`config.mk`:
```
export PLATFORM = asap7
export DESIGN_NAME = rule110_seed_loader
export DESIGN_NICKNAME = d
export VERILOG_FILES = /design/src/rtl/rule110_seed_loader.sv
export SDC_FILE = /design/constraint.sdc
export NUM_CORES = 1
export LEC_CHECK = 0
export ABC_AREA = 1
export BUFFER_PORTS_ARGS = -buffer_cell BUFx2_ASAP7_75t_R
export CAP_MARGIN = 30
export CORE_ASPECT_RATIO = 2
export CORE_MARGIN = 1.5
export CORE_UTILIZATION = 40
export CORNER = BC
export DETAILED_ROUTE_END_ITERATION = 16
export GPL_TIMING_DRIVEN = 0
export PLACE_DENSITY = 0.71
export SLEW_MARGIN = 20
export SYNTH_ARGS = -nofsm -noshare
export SYNTH_HDL_FRONTEND = slang
export SYNTH_SLANG_ARGS = --single-unit
```
`constraint.sdc`:
```
# times in ps, capacitances in fF
create_clock -name clk -period 730 [get_ports clk]
set_clock_uncertainty 15 [all_clocks]
set_input_delay 146 -clock clk [delete_from_list [all_inputs] [get_ports clk]]
set_output_delay 146 -clock clk [all_outputs]
set_load 0.5 [all_outputs]
```
`src/rtl/rule110_seed_loader.sv`:
```
// rtl/rule110_seed_loader.sv - byte-stream seed assembler feeding the rule110 automaton
//
// Collects WIDTH/8 bytes MSB-first into a seed register, then offers the seed
// over a valid/ready handshake. The seed register is kept after a handshake, so
// seed_out holds its last value until the next fill shifts new bytes in.
//
// Ports:
//   clk         rising-edge clock
//   rst         asynchronous reset, active-high
//   clear       synchronous abort; drops any partial or pending seed
//   byte_in     seed byte
//   byte_valid  byte_in is valid this cycle
//   byte_ready  loader can accept a byte this cycle
//   seed_out    assembled seed; first byte received sits in [WIDTH-1:WIDTH-8]
//   seed_valid  seed_out holds a complete seed
//   seed_ready  automaton consumes seed_out this cycle
//   load_count  bytes accepted in the current fill, 0..NBYTES
//   busy        high while filling or presenting a seed
module rule110_seed_loader #(
  parameter int WIDTH = 256,
  parameter int CNT_W = 6
) (
  input  logic             clk,
  input  logic             rst,
  input  logic             clear,
  input  logic [7:0]       byte_in,
  input  logic             byte_valid,
  output logic             byte_ready,
  output logic [WIDTH-1:0] seed_out,
  output logic             seed_valid,
  input  logic             seed_ready,
  output logic [CNT_W-1:0] load_count,
  output logic             busy
);

  localparam int NBYTES = WIDTH / 8;
  localparam logic [CNT_W-1:0] LAST_IDX = CNT_W'(NBYTES - 1);

  typedef enum logic [1:0] {
    IDLE    = 2'd0,
    FILL    = 2'd1,
    PRESENT = 2'd2
  } state_t;

  state_t           state, state_nxt;
  logic [WIDTH-1:0] shift_q;
  logic [CNT_W-1:0] count_q;

  logic accept;
  logic last_byte;
  logic handshake;

  // Outputs are decoded straight from registered state so they never depend
  // on same-cycle inputs.
  assign byte_ready = (state != PRESENT);
  assign seed_valid = (state == PRESENT);
  assign busy       = (state != IDLE);
  assign seed_out   = shift_q;
  assign load_count = count_q;

  assign accept    = byte_valid & byte_ready;
  assign last_byte = accept & (count_q == LAST_IDX);
  assign handshake = seed_valid & seed_ready;

  always_ff @(posedge clk or posedge rst) begin
    if (rst) begin
      state <= IDLE;
    end else begin
      state <= state_nxt;
    end
  end

  always_comb begin
    state_nxt = state;
    case (state)
      IDLE: begin
        if (accept) begin
          state_nxt = last_byte ? PRESENT : FILL;
        end
      end
      FILL: begin
        if (last_byte) begin
          state_nxt = PRESENT;
        end
      end
      PRESENT: begin
        if (seed_ready) begin
          state_nxt = IDLE;
        end
      end
      default: state_nxt = IDLE;
    endcase
    // clear wins over any accept or handshake in the same cycle
    if (clear) begin
      state_nxt = IDLE;
    end
  end

  always_ff @(posedge clk or posedge rst) begin
    if (rst) begin
      shift_q <= '0;
      count_q <= '0;
    end else if (clear) begin
      shift_q <= '0;
      count_q <= '0;
    end else if (handshake) begin
      // seed register deliberately retained; only the fill count restarts
      count_q <= '0;
    end else if (accept) begin
      shift_q <= {shift_q[WIDTH-9:0], byte_in};
      count_q <= count_q + 1'b1;
    end
  end

endmodule
```
Yosys cells after proc, flatten, opt, wreduce, memory -nomap -nowiden --
Index checks and enable logic that the tools add are counted.
Cells by class: bitwise gates (word level) 3, shifts and indexed selects 0, add/subtract/negate cells 1, order comparisons 0, equality and inequality tests 8, divide/modulo/power cells 0, muxes and demuxes 12, reduce and logical (&&, ||, !) cells 6, multiply operators 0
Operator list (count):
- 256-bit two-way mux | 3
- 6-bit two-way mux | 3
- 2-bit two-way mux | 5
- 6-bit by 1-bit adder with 6-bit output, second input constant | 1
- 6-bit by 5-bit == test with 1-bit output, second input constant | 1
- 3-bit != test, second input constant | 2
- 2-bit one-hot mux with 3 select lines | 1
- 2-bit != test, second input constant | 2
- 2-bit nonzero test | 2
- 1-bit bitwise AND | 3
- 3-bit by 2-bit != test with 1-bit output, second input constant | 1
- 3-bit AND reduction | 1
- 3-bit nonzero test | 1
- 2-bit by 1-bit == test with 1-bit output, second input constant | 1
- 2-bit == test, second input constant | 1
- 2-bit zero test | 1
- 2-bit AND reduction | 1
Word-level totals: memories 0, ROM bits 0, bits of input ports 13, latch bits 0, RAM bits 0, flip-flop bits (word level) 264, output and inout port bits 265, logic and storage cells 33

Longest topological paths before layout --
Gate-level depths: netlist of run 1.
word-level depth 7, mapped depth 8, gate-level depth less buffers 6

Worst setup path after synthesis of run 1 --
No wires, ideal clock.
kind input to register, start point in byte_valid, end point reg shift_q[100], in the netlist seed_out[100], arrival time 263.8 ps, buffers on the path 2, stages 6, required time 709.7 ps, path slack 445.9 ps, setup time 5.3 ps, path through INVx1 > AOI21x1 > NOR2x2 > BUFx6f > BUFx3 > AO22x2
Between the ends: cells in the longest elaborated chain, start to end 3
RTL lines:
- from (decl) | RTL line 27 | input logic byte_valid,
- 1-bit bitwise AND | RTL line 61 | assign accept = byte_valid & byte_ready;
- 2-bit nonzero test (no source line)
- 2-bit AND reduction (no source line)
- to (signal assigned) | RTL line 110 | shift_q <= {shift_q[WIDTH-9:0], byte_in};
- to (decl) | RTL line 46 | logic [WIDTH-1:0] shift_q;
No other way between the ends. A chain may end at the register's enable or synchronous reset.

Worst setup path after layout of run 1 --
start point reg state[0], end point out byte_ready
Between the ends: cells in the longest elaborated chain, start to end 1
RTL lines:
- from (decl) | RTL line 45 | state_t state, state_nxt;
- from (signal assigned) | RTL line 69 | state <= state_nxt;
- 2-bit != test | RTL line 55 | assign byte_ready = (state != PRESENT);
- to (decl) | RTL line 28 | output logic byte_ready,
No other way between the ends.

==> results of run 1 <==
-- cell families (layout without fill, tap and decap cells) --
family	Yosys count	count (layout)	share of synthesized area
compound gates	270	270	0.233
buf+inv	331	636	0.115
other cells	1	264	0.000275
flops	264	264	0.629
simple gates	33	33	0.0202
xor+xnor	2	2	0.00202
-- critical path, stage by stage (launching register included) --
cell and delay, ps:
DFFASRHQNx1_ASAP7_75t_R 43, BUFx6f_ASAP7_75t_R 18, INVx4_ASAP7_75t_R 7, NOR2x1_ASAP7_75t_R 12, INVx1_ASAP7_75t_R 8, BUFx2_ASAP7_75t_R 13
-- flip-flops by register name (all words and copies together) (netlist names) --
name,cells
seed_out,256
state,2
load_count,6
-- per-layer routing --
layer	part of all wire	global-route usage	vias to the layer above
M1	-	-	3760
M2	0.39	0.210	5999
M3	0.41	0.137	889
M4	0.18	0.0473	64
M5	0.017	0.0132	0
M6	0	0	0
M7	0	0	-
-- power groups by stage --
stage	Combinational, mW	Sequential, mW	Clock (mW)
final	0.0798	0.306	0.384
after global routing	0.0848	0.306	0.401
after CTS	0.0794	0.306	0.388
after detailed placement	0.0792	0.314	0
after global placement	0.0744	0.315	0
after floorplan	0.0619	0.314	0
-- final cells by class --
cell class,instances,area share
timing repair buffer,281,0.106
sequential,264,0.490
tie,264,0.0566
buffer,58,0.0311
clock inverter,5,0.00364
multi-input combinational,305,0.199
clock buffer,19,0.0241
tap,208,0.0297
inverter,273,0.0590
-- through the flow --
stage / util / hold slack, ps / TNS (ps)
3_5_place_dp: 0.503 / 28.1 / 0
6_report: 0.518 / 28.5 / 0
4_1_cts: 0.518 / 28.2 / 0
2_1_floorplan: - / 26.0 / 0
5_1_grt: 0.518 / 29.4 / 0
3_3_place_gp: 0.499 / 27.4 / -11850
-- cell usage in the layout, fill, tap and decap left out, types with 12 or more instances in the layout --
cell type / n
INVx1_ASAP7_75t_R: 270
AO22x1_ASAP7_75t_R: 116
AO22x2_ASAP7_75t_R: 137
NOR2x1_ASAP7_75t_R: 12
BUFx6f_ASAP7_75t_R: 21
BUFx16f_ASAP7_75t_R: 17
BUFx2_ASAP7_75t_R: 303
TIEHIx1_ASAP7_75t_R: 264
DFFASRHQNx1_ASAP7_75t_R: 264
NAND2x1_ASAP7_75t_R: 12
-- worst paths after layout --
path | slack, ps | to | depth (start not counted)
min in group asynchronous | 83 | seed_out[50]$_DFFE_PP0P_ | 2
max | 406 | byte_ready | 5
max reg2reg | 509 | seed_out[80]$_DFFE_PP0P_ | 7
max in group asynchronous | 507 | seed_out[153]$_DFFE_PP0P_ | 4
min reg2reg | 28 | load_count[3]$_DFFE_PP0P_ | 1
min | 28 | load_count[3]$_DFFE_PP0P_ | 1
==> summary.log, run 1 <==
[synthesis] post-synthesis cell type with the largest combined area DFFASRHQNx1_ASAP7_75t_R
[place] number of input and output port buffers inserted 276
[power] clock group share of total power 0.499
[synthesis] number of flip-flops and latches in the synthesized netlist 264
[timing] Max Freq 3090 MHz
[floorplan] Die W 17.1 um
[place] RD Place Congestion 0.561
[floorplan] Core Region 394 um2
[cells_and_area] total number of nets in the final design 1,474
[worst_setup_path] Crit Reg-Reg Startpoint state[1]$_DFFE_PP0P_
[synthesis] average size of a mapped cell 0.177 um2
[floorplan] total die area 534 um2
[floorplan] die height 31.2 um
[routing] DR DRC count 0
[global_route] GR Util All Layers 0.0817
[synthesis] post-synthesis sequential area ratio 0.629
[worst_setup_path] endpoint required time on the critical path 569 ps
[worst_setup_path] CP Class flip-flop to output pin
[routing] wl on M2 1440 um
[clock_tree] TritonCTS clock tree built
[power] Leakage 89.4 nW
[global_route] overflow left after global routing 0
[worst_setup_path] CP arrival 163 ps
[timing] crit share post-route 0.444
[clock_tree] maximum root-to-sink buffer count 3
[timing] fin crit period 324 ps
[place] Final HPWL DP 2890 um
[power] Total Power 0.770 mW
[timing] Finish-stage setup viols 0
[routing] total wire length after detailed routing 3690 um
[cells_and_area] final-layout fill cell count 1,879
[clock_tree] H-tree depth 1
[synthesis] synth cell count leaders 271 x INVx1_ASAP7_75t_R, 264 x DFFASRHQNx1_ASAP7_75t_R, 137 x AO22x2_ASAP7_75t_R
[floorplan] initial core utilization 0.404
[power] net load switching power 0.248 mW
[cells_and_area] proportion of layout cells with a drive suffix above 1 0.348
[cells_and_area] count of antenna diodes in the layout 0
[status] result of the run finished, final reports clean
[synthesis] Async SR Flop Fraction 1.00
[clock_tree] register clock-pin slew on the reported worst setup and hold paths 14 ps
[clock_tree] CTS root buffer BUFx8_ASAP7_75t_R
[clock_tree] # hold bufs at CTS 0
[min_path] class of the tightest hold or removal check flip-flop to flip-flop
[timing] slack of the critical path 406 ps
[routing] number of antenna-violating nets in the routed design 0
[cells_and_area] post-route cell area 204 um2
[routing] mean number of vias per cell 6.39
[cells_and_area] multi-input combinational cell area 40.7 um2
[timing] unrepaired setup endpoints after global routing no
[power] switching share of total power 0.322
[synthesis] Gate Count Post-Synth 901
[worst_setup_path] Startpoint Class flip-flop
[floorplan] std cell rows 104
[synthesis] count of cell types in the netlist 22
[worst_setup_path] crit path max fanout 5
[routing] M3 wire length 1530 um
[timing] number of endpoints with negative hold slack in the final report 0
[power] combinational fraction of design power 0.104
[global_route] largest net degree at the start of global routing 52
[synthesis] leading cell type by number of instances after synthesis INVx1_ASAP7_75t_R
[synthesis] Synth Flop Type DFFASRHQNx1_ASAP7_75t_R
[synthesis] share of Yosys cell area claimed by the top area cell type 0.629
[power] sequential share of power 0.397
[routing] routed length per placed instance 2.20 um
[cells_and_area] count of non-filler cells in the finished layout 1,677
[global_route] global-route wire length before repair 5640 um
[clock_tree] # Post-CTS Setup Buffers 0
[routing] number of search-and-repair iterations in the first detailed-routing pass 4
[power] largest vdd supply drop 2.04 mV
[timing] worst slew slack as a fraction of its limit 0.720
[min_path] worst hold start load_count[3]$_DFFE_PP0P_
[timing] transition at the pin with the smallest max-transition slack 89.7 ps
[place] minimum setup slack after placement 406 ps
[clock_tree] number of clock sinks 264
[clock_tree] clock insertion delay at the later pin of the skew report 64 ps
[clock_tree] number of buffers added by the clock tree synthesis step 14
[synthesis] main area contributors after synthesis DFFASRHQNx1_ASAP7_75t_R 63%, AO22x2_ASAP7_75t_R 13%, AO22x1_ASAP7_75t_R 9.6%
[global_route] number of global-route vias before repair 9,674
[cells_and_area] combined flip-flop and latch cell area 100 um2
[place] number of cells after detailed placement 1,653
[synthesis] synthesis warning total 1
[worst_setup_path] start point of the critical path state[0]$_DFFE_PP0P_
[floorplan] I/O pin count 278
[worst_setup_path] endpoint class of the critical path output pin
[cells_and_area] Layout Area Growth over Synthesis 28.3%
[routing] vias after detailed routing 10.7k
[power] cell internal power dissipation 0.522 mW
[routing] total M4 wirelength after detailed routing 667 um
[place] placed cell areas 198 um2
[timing] Final Max Slew Viols 0
[clock_tree] post-CTS sizing 0
[run] count of max-cap constraint violations 0
[power] ratio of total power to cell area 3770 nW/um2
[routing] DRT iter0 DRCs 281
[synthesis] combined area of all synthesized cells 159 um2
Power figures use the tool's default switching activity.
==> inputs of run 2 (changes only) <==
--- a/config.mk
+++ b/config.mk
@@ -5,7 +5,7 @@
 export SDC_FILE = /design/constraint.sdc
 export NUM_CORES = 1
 export LEC_CHECK = 0
-export ABC_AREA = 1
+export ABC_AREA = 0
 export BUFFER_PORTS_ARGS = -buffer_cell BUFx2_ASAP7_75t_R
 export CAP_MARGIN = 30
 export CORE_ASPECT_RATIO = 2
@@ -14,7 +14,7 @@
 export CORNER = BC
 export DETAILED_ROUTE_END_ITERATION = 16
 export GPL_TIMING_DRIVEN = 0
-export PLACE_DENSITY = 0.71
+export PLACE_DENSITY = 0.73
 export SLEW_MARGIN = 20
 export SYNTH_ARGS = -nofsm -noshare
 export SYNTH_HDL_FRONTEND = slang
==> constraint.sdc (replaced) <==
# times in ps, capacitances in fF
create_clock -name clk -period 263 [get_ports clk]
set_clock_uncertainty 15 [all_clocks]
set_input_delay 52.6 -clock clk [delete_from_list [all_inputs] [get_ports clk]]
set_output_delay 52.6 -clock clk [all_outputs]
set_load 0.5 [all_outputs]
==> summary.log, run 2 <==
[worst_setup_path] endpoint class of the critical path output pin
[cells_and_area] number of flip-flops in the largest register 256 [unchanged]
[clock_tree] number of clock sinks 264 [unchanged]
[timing] unrepaired setup endpoints after global routing no
[timing] Final Max Slew Viols 0 [unchanged]
[run] count of max-cap constraint violations 0 [unchanged]
[global_route] overflow left after global routing 0 [unchanged]
[timing] Max Freq 4130 MHz
[worst_setup_path] cell-by-cell listing of the critical path INVx1 > NAND2x1 > INVx1 > BUFx2
[synthesis] average size of a mapped cell 0.154 um2 [-13%]
[worst_setup_path] crit path max fanout 6 [+1]
[synthesis] number of flip-flops and latches in the synthesized netlist 264 [unchanged]
[synthesis] post-synthesis sequential area ratio 0.560 [-0.0687]
[routing] routed length per placed instance 2.38 um [+8.1%]
[routing] number of antenna-violating nets in the routed design 0 [unchanged]
[routing] DR DRC count 0 [unchanged]
[status] failing checks negative hold slack
[clock_tree] TritonCTS clock tree built
[synthesis] leading cell type by number of instances after synthesis INVx1_ASAP7_75t_R
[place] number of input and output port buffers inserted 277 [+0.36%]
[synthesis] main area contributors after synthesis DFFASRHQNx1_ASAP7_75t_R 56%, OA211x2_ASAP7_75t_R 17%, NAND2x1_ASAP7_75t_R 13%
[power] Leakage 103 nW [+16%]
[synthesis] Async SR Flop Fraction 1.00 [unchanged]
[clock_tree] number of buffers added by the clock tree synthesis step 14 [unchanged]
[worst_setup_path] slowest stage delay, CP 59 ps [+16 ps]
[cells_and_area] combined flip-flop and latch cell area 100 um2 [unchanged]
[synthesis] Gate Count Post-Synth 1,161 [+29%]
[cells_and_area] final-layout fill cell count 2,229 [+19%]
[worst_setup_path] crit-path most repeated cell INVx1_ASAP7_75t_R
[worst_setup_path] top cell family by delay on the critical path flip-flops
[synthesis] count of cell types in the netlist 23 [+4.5%]
[worst_setup_path] CP Class flip-flop to output pin
[cells_and_area] multi-input combinational cell area 55.4 um2 [+36%]
[routing] mean number of vias per cell 6.56 [+2.7%]
[worst_setup_path] Worst Path Buf+Inv 3 [-1]
[clock_tree] register clock-pin slew on the reported worst setup and hold paths 18 ps [+4 ps]
[floorplan] Core Region 443 um2 [+12%]
[cells_and_area] count of non-filler cells in the finished layout 1,959 [+17%]
[place] Final HPWL DP 3670 um [+27%]
[timing] Post-Route Hold Slack -0.853 ps [-29.3 ps]
[synthesis] share of Yosys cell area claimed by the top area cell type 0.560 [-0.0687]
[floorplan] die height 32.9 um [+5.4%]
[clock_tree] maximum root-to-sink buffer count 3 [unchanged]
[power] largest vdd supply drop 6.23 mV [+200%]
[cells_and_area] count of antenna diodes in the layout 0 [unchanged]
[routing] total wire length after detailed routing 4660 um [+26%]
[floorplan] std cell rows 110 [+5.8%]
[timing] Finish-stage setup viols 0 [unchanged]
[synthesis] synthesis warning total 1 [unchanged]
[place] RD Place Congestion 0.579 [+3.1%]
[timing] number of endpoints with negative hold slack in the final report 1 [+1]
[synthesis] synth cell count leaders 268 x INVx1_ASAP7_75t_R, 264 x DFFASRHQNx1_ASAP7_75t_R, 258 x NAND2x1_ASAP7_75t_R
[cells_and_area] proportion of layout cells with a drive suffix above 1 0.385 [+0.0374]
[cells_and_area] most common cell after layout, fill and taps aside BUFx2_ASAP7_75t_R
[global_route] number of global-route vias before repair 12.1k [+25%]
[clock_tree] clock insertion delay at the later pin of the skew report 65 ps [about the same]
[worst_setup_path] Crit Reg-Reg Startpoint state[0]$_DFFE_PP0P_
[place] number of cells after detailed placement 1,923 [+16%]
[worst_setup_path] endpoint required time on the critical path 195 ps [-374 ps]
[cells_and_area] total number of nets in the final design 1,744 [+18%]
[routing] DRT iter0 DRCs 375 [+33%]
[worst_setup_path] Startpoint Class flip-flop
[timing] transition at the pin with the smallest max-transition slack 226 ps [+136 ps]
[cells_and_area] most frequent cells in the layout 333 x BUFx2_ASAP7_75t_R, 267 x INVx1_ASAP7_75t_R, 264 x DFFASRHQNx1_ASAP7_75t_R, 264 x TIEHIx1_ASAP7_75t_R, 258 x NAND2x1_ASAP7_75t_R
[power] Total Power 2.81 mW [+260%]
[clock_tree] H-tree depth 1 [unchanged]
[synthesis] Synth Flop Type DFFASRHQNx1_ASAP7_75t_R
[worst_setup_path] register-to-register setup slack 49 ps [-460 ps]
[timing] crit share post-route 0.921
[clock_tree] CTS root buffer BUFx8_ASAP7_75t_R
[worst_setup_path] cell with the biggest individual delay on the critical path DFFASRHQNx1_ASAP7_75t_R
[cells_and_area] Layout Area Growth over Synthesis 25.2%
[cells_and_area] post-route cell area 224 um2 [+9.6%]
[status] result of the run finished with violations
[min_path] class of the tightest hold or removal check input pin to asynchronous set/reset pin
[synthesis] combined area of all synthesized cells 179 um2 [+12%]
[worst_setup_path] reg2reg path depth 6 [-1]
[global_route] global-route wire length before repair 7010 um [+24%]
[floorplan] initial core utilization 0.404 [about the same]
[synthesis] post-synthesis cell type with the largest combined area DFFASRHQNx1_ASAP7_75t_R
[floorplan] total die area 590 um2 [+11%]
[worst_setup_path] CP arrival 175 ps [+12 ps]
[floorplan] Die W 17.9 um [+4.9%]
[timing] final total negative setup slack 0 ps [unchanged]
[power] ratio of total power to cell area 12,500 nW/um2 [+230%]
[place] placed cell areas 218 um2 [+9.6%]
[clock_tree] post-CTS sizing 0 [unchanged]
[timing] fin crit period 242 ps
[timing] worst slew slack as a fraction of its limit 0.293 [-0.426]
[global_route] largest net degree at the start of global routing 108 [+110%]
[worst_setup_path] endpoint of the most critical register-to-register path seed_out[175]$_DFFE_PP0P_
[global_route] GR Util All Layers 0.0923 [+0.0106]
[routing] number of search-and-repair iterations in the first detailed-routing pass 4 [unchanged]
[routing] vias after detailed routing 12.9k [+20%]
[floorplan] I/O pin count 278 [unchanged]
run 2: cell count changes after synthesis, moves of 19 or more:
cell | previous run | this run
BUFx12f_ASAP7_75t_R | 2 | 25
NAND2x1_ASAP7_75t_R | 12 | 258
BUFx6f_ASAP7_75t_R | 21 | 2
OA211x2_ASAP7_75t_R | 0 | 257
AO22x1_ASAP7_75t_R | 116 | 0
AO22x2_ASAP7_75t_R | 137 | 0
run 2: layout make-up:
type,instances,share of cell area
Clock buffer,17,0.0207
Tap cell,220,0.0287
Timing Repair Buffer,291,0.0971
Multi-Input combinational cell,541,0.248
Sequential cell,264,0.447
Inverter,269,0.0532
Buffer,86,0.0509
Clock inverter,7,0.00274
Tie cell,264,0.0516
run 2: tightest hold or removal path, cell delays in order:
cell               delay [ps]
BUFx2_ASAP7_75t_R          10
BUFx2_ASAP7_75t_R          17
INVx8_ASAP7_75t_R          23
run 2: where the power goes:
group,total (mW),leakage [nW],switching [mW],internal (mW)
Combinational,0.578,70.2,0.304,0.274
Sequential,1.18,28.2,0.0733,1.11
Clock,1.04,5.02,0.538,0.507
Total,2.81,103,0.915,1.89
run 2: cells by family (layout without fill, tap and decap cells):
logic type	count (synthesis)	after routing	share of synthesized area
flops	264	264	0.560
compound gates	271	271	0.178
other cells	1	264	0.000245
buf+inv	355	670	0.130
simple gates	270	270	0.132
run 2: worst max-delay path by stage:
| stage | from | to | slack [ps] | cells past startpoint |
|---|---|---|---|---|
| CTS | state[1]$_DFFE_PP0P_ | seed_valid | 17 | 4 |
| global placement | rst | seed_out[242]$_DFFE_PP0P_ | -37 | 2 |
| floorplan | rst | load_count[0]$_DFFE_PP0P_ | 34 | 1 |
| global route | state[1]$_DFFE_PP0P_ | seed_valid | 13 | 4 |
| finish | state[1]$_DFFE_PP0P_ | seed_valid | 21 | 4 |
| detailed placement | byte_valid | seed_out[22]$_DFFE_PP0P_ | 55 | 6 |
run 2: per-layer routing:
metal  vias up  wire length [um]  global-route usage
M7           -                 0                   0
M1        4554                 -                   -
M3         902              2390               0.200
M2        7291              1480               0.186
M5           0                87              0.0127
M6           0                 0                   0
M4         109               702              0.0502
run 2: repair_timing:
action	4_1_cts	5_1_grt
hold buffers	12	0
hold endpoints to repair	31	0
setup buffers	0	0
run 2: through the flow:
| stage | util | worst slack [ps] |
|---|---|---|
| finish | 0.505 | 20.7 |
| global route | 0.505 | 12.9 |
| CTS | 0.505 | 17.2 |
| detailed placement | 0.492 | 55.5 |
| global placement | 0.490 | -36.6 |
| floorplan | - | 34.1 |
==> inputs of run 3 (changes only) <==
--- a/config.mk
+++ b/config.mk
@@ -13,8 +13,9 @@
 export CORE_UTILIZATION = 40
 export CORNER = BC
 export DETAILED_ROUTE_END_ITERATION = 16
-export GPL_TIMING_DRIVEN = 0
+export GPL_TIMING_DRIVEN = 1
 export PLACE_DENSITY = 0.73
+export REMOVE_ABC_BUFFERS = 1
 export SLEW_MARGIN = 20
 export SYNTH_ARGS = -nofsm -noshare
 export SYNTH_HDL_FRONTEND = slang
==> summary.log, run 3 (synthesized netlist as in run 2, its figures left out) <==
[clock_tree] H-tree depth 1 [unchanged]
[cells_and_area] most frequent cells in the layout 293 x BUFx2_ASAP7_75t_R, 266 x INVx1_ASAP7_75t_R, 264 x DFFASRHQNx1_ASAP7_75t_R, 264 x TIEHIx1_ASAP7_75t_R, 257 x OA211x2_ASAP7_75t_R
[cells_and_area] total number of nets in the final design 1,695 [-2.8%]
[timing] worst slew slack as a fraction of its limit 0.169 [-0.124]
[place] minimum setup slack after placement 42.8 ps [-12.7 ps]
[timing] crit share post-route 1.10 [+0.179]
[power] ratio of total power to cell area 12,500 nW/um2 [-0.23%]
[worst_setup_path] endpoint of the most critical register-to-register path seed_out[209]$_DFFE_PP0P_
[min_path] count of cells along the worst hold path 3
[timing] final total negative setup slack -624 ps [-624 ps]
[floorplan] total die area 590 um2 [unchanged]
[clock_tree] register clock-pin slew on the reported worst setup and hold paths 17 ps [about the same]
[clock_tree] number of clock sinks 264 [unchanged]
[worst_setup_path] Worst Path Buf+Inv 2 [-1]
[clock_tree] TritonCTS clock tree built
[cells_and_area] most common cell after layout, fill and taps aside BUFx2_ASAP7_75t_R
[cells_and_area] fin util 0.488 [-0.0171]
[floorplan] initial core utilization 0.404 [unchanged]
[timing] transition at the pin with the smallest max-transition slack 266 ps [+39.6 ps]
[clock_tree] # Post-CTS Setup Buffers 0 [unchanged]
[run] count of max-cap constraint violations 0 [unchanged]
[routing] DR DRC count 0 [unchanged]
[timing] Final Max Slew Viols 0 [unchanged]
[worst_setup_path] cell with the biggest individual delay on the critical path DFFASRHQNx1_ASAP7_75t_R
[routing] number of search-and-repair iterations in the first detailed-routing pass 4 [unchanged]
[routing] number of antenna-violating nets in the routed design 0 [unchanged]
[cells_and_area] count of non-filler cells in the finished layout 1,907 [-2.7%]
[worst_setup_path] register-to-register setup slack -26 ps [-75 ps]
[floorplan] die height 32.9 um [unchanged]
[timing] slack of the critical path -26.4 ps [-47.1 ps]
[worst_setup_path] endpoint class of the critical path flip-flop
[global_route] overflow left after global routing 0 [unchanged]
[status] failing checks negative setup slack
[timing] Max Freq 3460 MHz [-16%]
[timing] number of endpoints with negative hold slack in the final report 0 [-1]
[worst_setup_path] cell-by-cell listing of the critical path INVx3 > OA21x2 > BUFx24 > NAND2x1 > OA211x2
[worst_setup_path] crit path max fanout 112 [+106]
[power] Leakage 97.0 nW [-6.3%]
[worst_setup_path] slowest stage delay, CP 55 ps [-4 ps]
[cells_and_area] number of flip-flops in the largest register 256 [unchanged]
[place] Final HPWL DP 2870 um [-22%]
[cells_and_area] proportion of layout cells with a drive suffix above 1 0.369 [-0.0166]
[global_route] largest net degree at the start of global routing 113 [+4.6%]
[routing] vias after detailed routing 12.3k [-4.0%]
[min_path] class of the tightest hold or removal check input pin to flip-flop
[power] largest vdd supply drop 7.69 mV [+23%]
[min_path] worst hold start byte_in[7]
[place] number of cells after detailed placement 1,873 [-2.6%]
[worst_setup_path] CP arrival 322 ps [+147 ps]
[routing] mean number of vias per cell 6.47 [-1.4%]
[clock_tree] number of buffers added by the clock tree synthesis step 13 [-1]
[worst_setup_path] CP Class flip-flop to flip-flop
[routing] DRT iter0 DRCs 304 [-19%]
[min_path] Endpoint, Worst Hold seed_out[7]$_DFFE_PP0P_
[worst_setup_path] top cell family by delay on the critical path flip-flops
[place] RD Place Congestion 0.566 [-2.3%]
[worst_setup_path] endpoint required time on the critical path 295 ps [+100 ps]
[power] Total Power 2.70 mW [-3.6%]
[floorplan] I/O pin count 278 [unchanged]
[cells_and_area] Layout Area Growth over Synthesis 20.9%
[floorplan] Core Region 443 um2 [unchanged]
[worst_setup_path] Startpoint Class flip-flop
[routing] total wire length after detailed routing 3940 um [-16%]
[clock_tree] maximum root-to-sink buffer count 3 [unchanged]
[cells_and_area] count of antenna diodes in the layout 0 [unchanged]
[status] result of the run finished with violations
[place] number of input and output port buffers inserted 277 [unchanged]
[timing] fin crit period 289 ps [+47.1 ps]
[routing] routed length per placed instance 2.07 um [-13%]
[worst_setup_path] Crit Reg-Reg Startpoint state[0]$_DFFE_PP0P_
[global_route] number of global-route vias before repair 11.2k [-7.3%]
[floorplan] std cell rows 110 [unchanged]
[global_route] GR Util All Layers 0.0777 [-0.0147]
[timing] Finish-stage setup viols 33 [+33]
[clock_tree] CTS root buffer BUFx8_ASAP7_75t_R
[global_route] global-route wire length before repair 6110 um [-13%]
[worst_setup_path] reg2reg path depth 5 [-1]
[floorplan] Die W 17.9 um [unchanged]
[worst_setup_path] start point of the critical path state[0]$_DFFE_PP0P_
[clock_tree] clock insertion delay at the later pin of the skew report 64 ps [-2 ps]
run 3: routing by layer:
metal	track usage	routed length, um	up-vias
M7	0	0	-
M6	0	3	0
M5	0.0136	95	2
M4	0.0377	517	103
M3	0.155	1910	805
M2	0.175	1420	6982
M1	-	-	4453
run 3: what timing repair did:
item	in CTS	in global routing
hold buffers	13	1
resized for setup	0	3
setup endpoints to repair	0	35
endpoints found under the hold margin	33	1
run 3: worst max path at each step:
stage	to	slack (ps)	cells after the start
floorplan	state[1]$_DFFE_PP0P_	-485	4
global placement	seed_out[190]$_DFFE_PP0P_	45	6
finish	seed_out[209]$_DFFE_PP0P_	-26	5
CTS	seed_valid	25	4
detailed placement	seed_out[190]$_DFFE_PP0P_	43	6
global route	seed_out[209]$_DFFE_PP0P_	-26	5
run 3: where the power goes:
| group | switching [mW] | internal [mW] | total, mW |
|---|---|---|---|
| logic | 0.281 | 0.250 | 0.532 |
| clock network | 0.496 | 0.496 | 0.992 |
| registers | 0.0723 | 1.11 | 1.18 |
| total | 0.849 | 1.86 | 2.70 |
run 3: area by class of cell:
type / instances / area, um2
Clock buffer: 19 / 4.69
Clock inverter: 1 / 0.0729
Fill cell: 2160 / 227
Inverter: 269 / 11.9
Multi-Input combinational cell: 541 / 55.6
Sequential cell: 264 / 100
Tap cell: 220 / 6.42
Tie cell: 264 / 11.5
Timing Repair Buffer: 329 / 25.9
run 3: per-stage QoR:
step	area, um2	hold WS (ps)
5_1_grt	216	1.00
3_3_place_gp	210	27.6
2_1_floorplan	179	25.6
6_report	216	5.39
3_5_place_dp	210	27.7
4_1_cts	216	0.533
run 3: worst reg2reg max path, stage by stage, from the launching register on:
cell	delay, ps
DFFASRHQNx1_ASAP7_75t_R	55
INVx3_ASAP7_75t_R	11
OA21x2_ASAP7_75t_R	26
BUFx24_ASAP7_75t_R	25
NAND2x1_ASAP7_75t_R	116
OA211x2_ASAP7_75t_R	25
